--- config.mk ---
export PLATFORM = ihp-sg13g2
export DESIGN_NAME = updown_mod_ctr
export DESIGN_NICKNAME = d
export VERILOG_FILES = /design/src/rtl/updown_mod_ctr.sv
export SDC_FILE = /design/constraint.sdc
export NUM_CORES = 1
export LEC_CHECK = 0
export BUFFER_PORTS_ARGS = -buffer_cell sg13g2_buf_2
export CORE_MARGIN = 20
export CORE_UTILIZATION = 59
export CTS_CLUSTER_DIAMETER = 40
export DETAILED_ROUTE_END_ITERATION = 6
export MAX_ROUTING_LAYER = Metal4
export PLACE_DENSITY = 0.89
export SYNTH_ARGS = -nofsm -noshare
export SYNTH_HDL_FRONTEND = slang
export SYNTH_SLANG_ARGS = --single-unit
--- constraint.sdc ---
create_clock -name clk -period 1.9 [get_ports clk]
set_clock_uncertainty 0.15 [all_clocks]
set_input_delay 0.095 -clock clk [delete_from_list [all_inputs] [get_ports clk]]
set_output_delay 0.095 -clock clk [all_outputs]
set_load 0.005 [all_outputs]
--- src/rtl/updown_mod_ctr.sv ---
// updown_mod_ctr: up/down counter over 0..limit with synchronous load, wrap pulse (tc) and one-shot halt.
// Optional build macro CTR_COMPARE_EN adds a registered count == cmp_value compare output.
module updown_mod_ctr #(
    parameter int WIDTH     = 10,
    parameter int RESET_VAL = 0
) (
    input  logic             clk,
    input  logic             rst,
    input  logic             enable,
    input  logic             count_reversed,
    input  logic             oneshot,
    input  logic             load,
    input  logic [WIDTH-1:0] load_value,
    input  logic [WIDTH-1:0] limit,
`ifdef CTR_COMPARE_EN
    input  logic [WIDTH-1:0] cmp_value,
    output logic             cmp_match,
`endif
    output logic [WIDTH-1:0] count,
    output logic             tc,
    output logic             done
);

    localparam logic [WIDTH-1:0] ONE       = WIDTH'(1);
    localparam logic [WIDTH-1:0] RST_COUNT = WIDTH'(RESET_VAL);

    typedef enum logic {RUN, HALT} state_t;

    state_t           state, state_nxt;
    logic [WIDTH-1:0] count_nxt;
    logic             tc_nxt;

    always_ff @(posedge clk) begin
        if (rst) begin
            state <= RUN;
            count <= RST_COUNT;
            tc    <= 1'b0;
        end else begin
            state <= state_nxt;
            count <= count_nxt;
            tc    <= tc_nxt;
        end
    end

    // A count above a lowered limit is clamped on the next enabled edge; counting
    // down this is a plain step, counting up it is a wrap.
    always_comb begin
        state_nxt = state;
        count_nxt = count;
        tc_nxt    = 1'b0;
        if (load) begin
            count_nxt = (load_value > limit) ? limit : load_value;
            state_nxt = RUN;
        end else if (enable && state == RUN) begin
            if (!count_reversed) begin
                if (count < limit) begin
                    count_nxt = count + ONE;
                end else begin
                    tc_nxt = 1'b1;
                    if (oneshot) begin
                        count_nxt = limit;
                        state_nxt = HALT;
                    end else begin
                        count_nxt = '0;
                    end
                end
            end else begin
                if (count > limit) begin
                    count_nxt = limit;
                end else if (count != '0) begin
                    count_nxt = count - ONE;
                end else begin
                    tc_nxt = 1'b1;
                    if (oneshot) begin
                        count_nxt = '0;
                        state_nxt = HALT;
                    end else begin
                        count_nxt = limit;
                    end
                end
            end
        end
    end

    assign done = (state == HALT);

`ifdef CTR_COMPARE_EN
    // Compared against the value count takes at this edge so the flag lines up with count.
    always_ff @(posedge clk) begin
        if (rst) cmp_match <= (RST_COUNT == cmp_value);
        else     cmp_match <= (count_nxt == cmp_value);
    end
`endif

endmodule

==> flow_summary.toml, run 1 <==
[sta]
slew_viol_final = 0
max_slew_margin_pct = 88.96
fmax_mhz = 543.4
finalSetupViolations = 0
tightest_slew_ns = 0.2768
setup_slack_ns = 0.05980
hold_viol_final = 0
fin_crit_sh_pct = 96.85
drv_fanout = 0
period_needed_ns = 1.840

[final_layout]
area_growth_pct = 16.24
final_cells = 355
diodes = 0
final_util_pct = 73.42
finalInstanceArea_sq_um = 3999
nets = 383
drive_gt1_share_pct = 14.37

[detailed_routing]
viasPerCell = 6.535
drt_iter0_drc = 179
wire_per_inst_microns = 25.02
wl_mm = 8.883
drt_first_pass_iters = 4
vias = 2320
drc_errors = 0
wl_metal4_microns = 743
metal3WireLength_mm = 3.997
wl_metal2_mm = 4.142
postRouteAntennaNets = 0

[flow_run]
drv_cap = 0

[synth]
synth-seq-cells = 12
synth_compound_area_share_pct = 24.57
syn_avg_cell_area_sq_um = 11.94
synth_area_sq_um = 3440
ys_types = 32
synth_comb_area_leader = "simple AND/OR/NAND/NOR gates"
synth-xor-area-share_pct = 6.751
muxShareOfSynthArea_pct = 7.384
seq_area_frac_synth_pct = 17.09
yosys_warnings = 1
synth_simple_gate_area_share_pct = 33.60
synthCells = 288

[floorplan]
die_height_microns = 116.4
start_util_pct = 63.16
rows = 19
die-area_sq_um = 13540
io-pin-count = 38
n_tap_cell = 0
die_w_microns = 116.4
coreArea_sq_um = 5447

[global_routing]
use_metal4_pct = 0.4181
grt_pass1_vias = 2243
antenna_found_initial = 0
grt_pass1_wl_mm = 13.70
use_metal2_pct = 21.92
overflow = 0
metal3_usage_pct = 13.62
grt_max_degree = 9
grt_busiest_layer = "Metal2"
track_usage_pct = 12.15

[power]
power.leakage_nw = 110.7
power_mw = 0.9675
power_density_nw_per_um2 = 241.9
ir_drop_mv = 1.626

[status]
status = "completed"

[cts]
clock-sinks = 12
max-clock-path-buffers = 2
htreeDepth = 1
path_clk_slew_ns = 0.05
numCtsBuffers = 3
cts_root_buffer = "buf_4"
cts_tree = "built"
clk_latency_ns = 0.18

[critical_path]
worstRegToRegCells = 7
crit_path_start_kind = "flip-flop"
critPathArrivalTime_ns = 1.75
path_class = "reg -> reg"
worstPathRequired_ns = 1.81
endpoint_kind = "flip-flop"
critPathMaxFanout = 7

[placed_design]
gp_congestion = 0.6419
place_ws_ns = 0.08709
dp_hpwl_mm = 7.019
place_inst = 347
postPlaceCellArea_sq_um = 3859
io_buffers = 37

[hold_path]
worstHoldPathCells = 3
min_path_type = "in -> reg"
## metrics by stage
stage	hold WS, ns	TNS (ns)
floorplan	0.0007548	0
global placement	0.09982	0
detailed placement	0.1005	0
CTS	0.01725	0
global route	0.04331	-0.03605
finish	0.02712	0
## layer usage
metal / up-vias / part of all wire (%)
Metal3: 141 / 45
Metal5: - / 0
Metal1: 1133 / -
Metal4: 0 / 8.4
Metal2: 1046 / 47
## power by group
group / internal (mW) / switching [mW]
registers: 0.376 / 0.0262
logic: 0.207 / 0.236
clock network: 0.0584 / 0.0629
## synthesized netlist by cell type (all sizes together)
cell    number  share of area [%]
and2        22                5.8
or4          1               0.42
nand2b      18                4.7
and4         4                1.7
or3          4                1.5
tiehi        1               0.21
o21ai       22                5.8
buf         17                6.1
nor2b       15                4.0
a21oi       18                4.9
xnor2        7                3.0
nor2        12                2.5
a21o        15                5.5
nand3        6                1.6
nand4        3               0.95
a221oi      16                6.8
dfrbpq      12                 17
nand2       20                4.2
and3         3                1.1
nor4         2               0.95
inv         27                4.3
xor2         9                3.8
nor3        15                4.2
mux2        14                7.4
a22oi        5                1.6
## layout make-up
| type | instances | area (sq um) |
|---|---|---|
| tie cells | 12 | 87.09 |
| flip-flops and latches | 12 | 589.7 |
| repair buffers | 70 | 631.4 |
| multi-input cells | 231 | 2500 |
| inverters | 27 | 147.0 |
| fillers | 272 | 1448 |
| clock buffers | 3 | 43.55 |
## placed cells by master (no fill, tap or decap)
cell           Yosys  final
and4_2             0      1
buf_1              8     24
and3_1             3      3
xor2_1             9      9
nor2_1            12     12
buf_4              1      5
nor3_1            14     14
a21oi_1           17     17
dfrbpq_2           0      1
dfrbpq_1          12     11
o21ai_1           22     22
mux2_1            14     14
and2_1            22     22
tiehi              1     12
nand2_1           20     20
nand3_1            6      6
inv_1             27     27
a21oi_2            1      1
and4_1             4      3
nor2b_1           15     15
buf_2              5     40
nor4_2             1      2
a22oi_1            5      5
xnor2_1            7      7
a221oi_1          16     16
nor3_2             1      1
nand2b_1          18     18
nand4_1            3      3
a21o_1            15     15
dlygate4sd3_1      0      4
or3_1              4      4
or4_1              1      1
## worst max-delay path, cell delays in order, from the launching register on
cell and delay, ns:
dfrbpq_1 0.26, nor4_2 0.27, nand3_1 0.20, nor3_2 0.18, a21oi_2 0.17, a21o_1 0.16
a221oi_1 0.19, or3_1 0.14
## flip-flops by register name (all words and copies together) (netlist names)
register	cells
count	10
tc	1
done	1
## cells by family (layout without fill, tap and decap cells)
group / count (synthesis) / after routing
xor+xnor: 16 / 16
mux: 14 / 14
compound gates: 76 / 76
other cells: 1 / 12
simple gates: 125 / 125
buf+inv: 44 / 100
flops: 12 / 12
## final timing paths
kind                  from  endpoint  slack [ns]
max               count[1]  count[6]        0.06
min          load_value[7]  count[7]        0.03
max reg2reg       count[1]  count[6]        0.06
min reg2reg           done      done        0.23
## timing repair
item / 4_1_cts / 5_1_grt
endpoints found under the setup margin: 0 / 4
hold buffers: 4 / 0
setup buffers: 0 / 1
gates resized for setup: 0 / 4
endpoints found under the hold margin: 3 / 0
Note: power is estimated with default switching activity, not from simulation.
==> run 2, diff against run 1 <==
REMOVE_ABC_BUFFERS = 1   (was not set)
==> run 2 against run 1 <==
Against the previous run:
- sequential share of layout area increased by 0.11 points
- first-iteration DRC count increased by 37%
- combinational power decreased by 2%
- critical path depth increased by 2
- critical endpoint is now count[7]
- flip-flop and latch count unchanged
- critical path type unchanged
- via count increased by 0.95%
- core utilization decreased by 0.53 points
==> flow_summary.toml, run 2 (synthesis gave the netlist of run 1 again) <==
[floorplan]
io-pin-count = 38
coreArea_sq_um = 5447
n_tap_cell = 0
die-area_sq_um = 13540
die_w_microns = 116.4
start_util_pct = 63.16
die_height_microns = 116.4
rows = 19

[power]
comb_power_share_pct = 45.3
ir_drop_mv = 2.236
power_density_nw_per_um2 = 241.1
swShare_pct = 33.52
p_seq_share_pct = 41.9
power_mw = 0.9572
p_sw_mw = 0.3208
pwr-share-clk_pct = 12.7
power.leakage_nw = 110.7
intPower_mw = 0.6363

[critical_path]
worstPathCellList = "nor2b_1, o21ai_1, o21ai_1, a221oi_1, buf_1, buf_1, mux2_1, or4_1, nand4_1"
r2r_start = "count[7]"
critPathArrivalTime_ns = 1.74
endpoint_kind = "flip-flop"
critPathMaxFanout = 8
worstRegToRegCells = 9
crit_slowest_cell = "a221oi_1"
reg2reg_to = "count[7]"
r2r_slack_ns = 0.07
worstPathRequired_ns = 1.81
path_class = "reg -> reg"
max_stage_delay_ns = 0.28
crit_path_start_kind = "flip-flop"

[global_routing]
metal3_usage_pct = 12.58
antenna_found_initial = 0
use_metal4_pct = 0
track_usage_pct = 11.88
overflow = 0
use_metal2_pct = 22.82
grt_max_degree = 9
grt_pass1_vias = 2152
grt_busiest_layer = "Metal2"
grt_pass1_wl_mm = 13.49

[final_layout]
nFillCells = 282
area_growth_pct = 15.40
final_common_cell = "buf_2"
largest_reg_flops = 10
nets = 381
multi_input_comb_area_sq_um = 2498
drive_gt1_share_pct = 13.03
final_cell_mix = "37 x buf_2, 27 x inv_1, 26 x buf_1"
diodes = 0
largest-register = "count"
finalInstanceArea_sq_um = 3970
regArea_sq_um = 589.7

[sta]
period_needed_ns = 1.827
finalSetupViolations = 0
fmax_mhz = 547.4
hold_ws_ns = 0.008494
tightest_slew_ns = 0.4310
slew_viol_final = 0
max_slew_margin_pct = 82.81
rsz0062_at_grt = "false"
hold_viol_final = 0
drv_fanout = 0
fin_crit_sh_pct = 96.16

[cts]
cts_root_buffer = "buf_4"
clk_latency_ns = 0.18
max-clock-path-buffers = 2
clock-sinks = 12
numCtsBuffers = 3
cts_tree = "built"
path_clk_slew_ns = 0.05
htreeDepth = 1

[detailed_routing]
wl_mm = 8.548
viasPerCell = 6.635
drt_iter0_drc = 246
vias = 2342
drt_first_pass_iters = 4
metal3WireLength_mm = 3.660
wl_metal4_microns = 763
drc_errors = 0
wire_per_inst_microns = 24.22
postRouteAntennaNets = 0
wl_metal2_mm = 4.124

[placed_design]
postPlaceCellArea_sq_um = 3834
io_buffers = 37
gp_congestion = 0.6366
dp_hpwl_mm = 6.862

[hold_path]
min_path_type = "in -> reg"
min_to = "count[9]"
worstHoldPathCells = 3
hold_start = "limit[9]"

[status]
status = "completed"

[flow_run]
drv_cap = 0
## run 2: metal layers
metal	up-vias	share of wire [%]
Metal5	-	0
Metal4	0	8.9
Metal3	158	43
Metal2	1056	48
Metal1	1128	-
## run 2: layout make-up
class                           count  area share [%]
Tie cell                           12           2.194
Clock buffer                        3           1.097
Inverter                           27           3.702
Sequential cell                    12           14.85
Timing Repair Buffer               68           15.22
Multi-Input combinational cell    231           62.93
## run 2: power groups by stage
stage	logic (mW)	registers, mW	clock network [mW]
finish	0.434	0.401	0.122
global route	0.470	0.404	0.133
CTS	0.420	0.400	0.123
detailed placement	0.410	0.405	0
global placement	0.399	0.404	0
floorplan	0.260	0.415	0
## run 2: how the worst max path moves through the flow
stage,from,to,slack [ns],cells past startpoint
2_1_floorplan,count[3],count[2],-0.04,7
5_1_grt,count[4],count[7],0.006,9
4_1_cts,count[7],count[2],0.03,8
3_5_place_dp,count[7],count[3],0.06,8
6_report,count[7],count[7],0.07,9
3_3_place_gp,count[7],count[3],0.12,8
## run 2: worst max-delay path: cells and delay by family, from the launching register on
kind	cells	cell delay, ns
compound gates	3	0.49
simple gates	3	0.35
buf+inv	2	0.30
flops	1	0.24
mux	1	0.19
## run 2: repair_timing
| item | CTS | global route |
|---|---|---|
| endpoints found under the hold margin | 4 | 0 |
| hold buffers | 4 | 0 |
| resized for setup | 0 | 4 |
| setup buffers | 0 | 1 |
| endpoints found under the setup margin | 0 | 11 |
## run 2: metrics by stage
stage	cells	setup slack [ns]	util, %	TNS [ns]
6_report	353	0.07303	72.88	0
5_1_grt	353	0.006334	72.88	0
2_1_floorplan	282	-0.03871	-	-0.1922
4_1_cts	352	0.03238	72.39	0
3_3_place_gp	345	0.1166	70.39	0
3_5_place_dp	345	0.06271	70.39	0
==> run 3, diff against run 2 <==
ABC_AREA = 1   (was not set)
==> run 3 against run 2 <==
Against the previous run:
- first-iteration DRC count decreased by 20%
- core utilization rose by 0.80 points
- final cell count rose by 20%
- critical endpoint is now count[9]
- combinational power is 16% lower
- largest cell class unchanged
==> flow_summary.toml, run 3 <==
[placed_design]
place_ws_ns = 0.1801
dp_hpwl_mm = 7.225
gp_congestion = 0.5984
io_buffers = 37

[synth]
ys.flop_type = "dfrbpq_1"
synth-seq-cells = 12
yosysMostFrequentCell = "nand2_1"
synth_top_area_share_pct = 20.05
seq_area_frac_synth_pct = 17.10
synth_area_leader_cell = "nand2_1"
synthCells = 357
yosys-top-cells-count = "95 x nand2_1, 59 x nor2_1, 37 x a21oi_1"
yosys_warnings = 1
syn_avg_cell_area_sq_um = 9.631
synth_area_sq_um = 3438
yosys-top-cells-area = "nand2_1 20%, dfrbpq_1 17%, nor2_1 12%, a21oi_1 9.8%, nand3_1 7.9%"
ys_types = 25

[detailed_routing]
viasPerCell = 5.845
drt_first_pass_iters = 4
wire_per_inst_microns = 20.77
drc_errors = 0
postRouteAntennaNets = 0
drt_iter0_drc = 198
wl_mm = 8.828
vias = 2484

[final_layout]
drive_gt1_share_pct = 13.41
nets = 453
final_common_cell = "nand2_1"
largest-register = "count"
final_cell_mix = "93 x nand2_1, 59 x nor2_1, 37 x a21oi_1, 37 x buf_2, 36 x inv_1"
area_growth_pct = 16.73
diodes = 0
largest_reg_flops = 10
final_util_pct = 73.68

[status]
status = "completed"

[power]
power.leakage_nw = 105.1
power_mw = 0.8848
ir_drop_mv = 2.879
power_density_nw_per_um2 = 220.5

[critical_path]
endpoint_kind = "flip-flop"
path_class = "reg -> reg"
critPathArrivalTime_ns = 1.64
worstPathRequired_ns = 1.81
crit_path_start_kind = "flip-flop"
critPathMaxFanout = 8

[sta]
period_needed_ns = 1.730
fin_crit_sh_pct = 91.05
setup_slack_ns = 0.1701
hold_viol_final = 0
hold_ws_ns = 0.03670
tightest_slew_ns = 0.2683
finalSetupViolations = 0
slew_viol_final = 0
rsz0062_at_grt = "false"
setup_tns_ns = 0
drv_fanout = 0
max_slew_margin_pct = 89.30
fmax_mhz = 578.1

[global_routing]
overflow = 0
grt_max_degree = 9
antenna_found_initial = 0
use_metal4_pct = 0
grt_pass1_vias = 2271
use_metal2_pct = 24.29
grt_busiest_layer = "Metal2"
metal3_usage_pct = 12.50
grt_pass1_wl_mm = 13.87
track_usage_pct = 12.29

[cts]
clock-sinks = 12
path_clk_slew_ns = 0.06
cts_tree = "built"
numCtsBuffers = 3
cts_root_buffer = "buf_4"
clk_latency_ns = 0.18
max-clock-path-buffers = 2
htreeDepth = 1

[floorplan]
coreArea_sq_um = 5447
io-pin-count = 38
die-area_sq_um = 13540
n_tap_cell = 0
start_util_pct = 63.12
rows = 19
die_w_microns = 116.3
die_height_microns = 116.3

[flow_run]
drv_cap = 0

[hold_path]
min_path_type = "in -> reg"
==> run 3: changes by cell type in the layout (fill, tap and decap cells not counted), moves of 15 or more <==
cell and change:
a221oi_1 -16, a21oi_1 +20, nand3_1 +24, nor2_1 +47
and2_1 -22, nand2_1 +73, a21o_1 -15
==> run 3: cell families (layout without fill, tap and decap cells) <==
kind of cell | count (synthesis) | in the layout | share of synthesized area, %
compound gates | 59 | 59 | 15.62
buf+inv | 51 | 108 | 10.03
other cells | 1 | 12 | 0.2111
simple gates | 220 | 220 | 51.14
flops | 12 | 12 | 17.10
xor+xnor | 14 | 14 | 5.910
==> run 3: metrics by stage <==
stage                     cells  instance area [sq um]
after floorplan             357                   3398
after global placement      414                   3879
after detailed placement    414                   3879
after CTS                   419                   3955
after global routing        425                   4013
final                       425                   4013
==> run 3: power by group <==
| group | internal, mW | switching [mW] |
|---|---|---|
| registers | 0.367 | 0.0247 |
| clock network | 0.0586 | 0.0685 |
| logic | 0.142 | 0.224 |
==> run 3: area by class of cell <==
type                            count  area (sq um)
Multi-Input combinational cell    293          2506
Timing Repair Buffer               65         564.3
Clock buffer                        3         43.55
Inverter                           40         225.0
Tie cell                           12         87.09
Sequential cell                    12         587.9
Fill cell                         304          1433
==> run 3: final timing paths <==
kind / start / end / slack [ns] / cells after the start
setup reg to reg: count[1] / count[9] / 0.17 / 13
hold / removal: load / count[3] / 0.04 / 4
setup / recovery: count[1] / count[9] / 0.17 / 13
hold reg to reg: done / done / 0.19 / 2
==> run 3: layer usage <==
layer | wire [microns] | vias up
Metal2 | 4515 | 1070
Metal5 | 0 | -
Metal1 | - | 1270
Metal4 | 765 | 0
Metal3 | 3546 | 144
==> run 3: timing repair <==
| item | in CTS | in global routing |
|---|---|---|
| endpoints found under the hold margin | 3 | 0 |
| setup buffers | 0 | 6 |
| setup endpoints to repair | 0 | 4 |
| hold buffers | 2 | 0 |
| resized for setup | 0 | 2 |
==> run 3: worst max-delay path, stage by stage, from the launching register on <==
cell and delay, ns:
dfrbpq_1 0.30, nand3_1 0.19, nor2_1 0.12, nand3_1 0.10, buf_4 0.11, nor2_1 0.09
nand2_1 0.10, nor2_1 0.10, o21ai_1 0.07, nand2_1 0.04, nor2_1 0.05, nor2b_1 0.07
nand2_1 0.06, a21oi_1 0.06
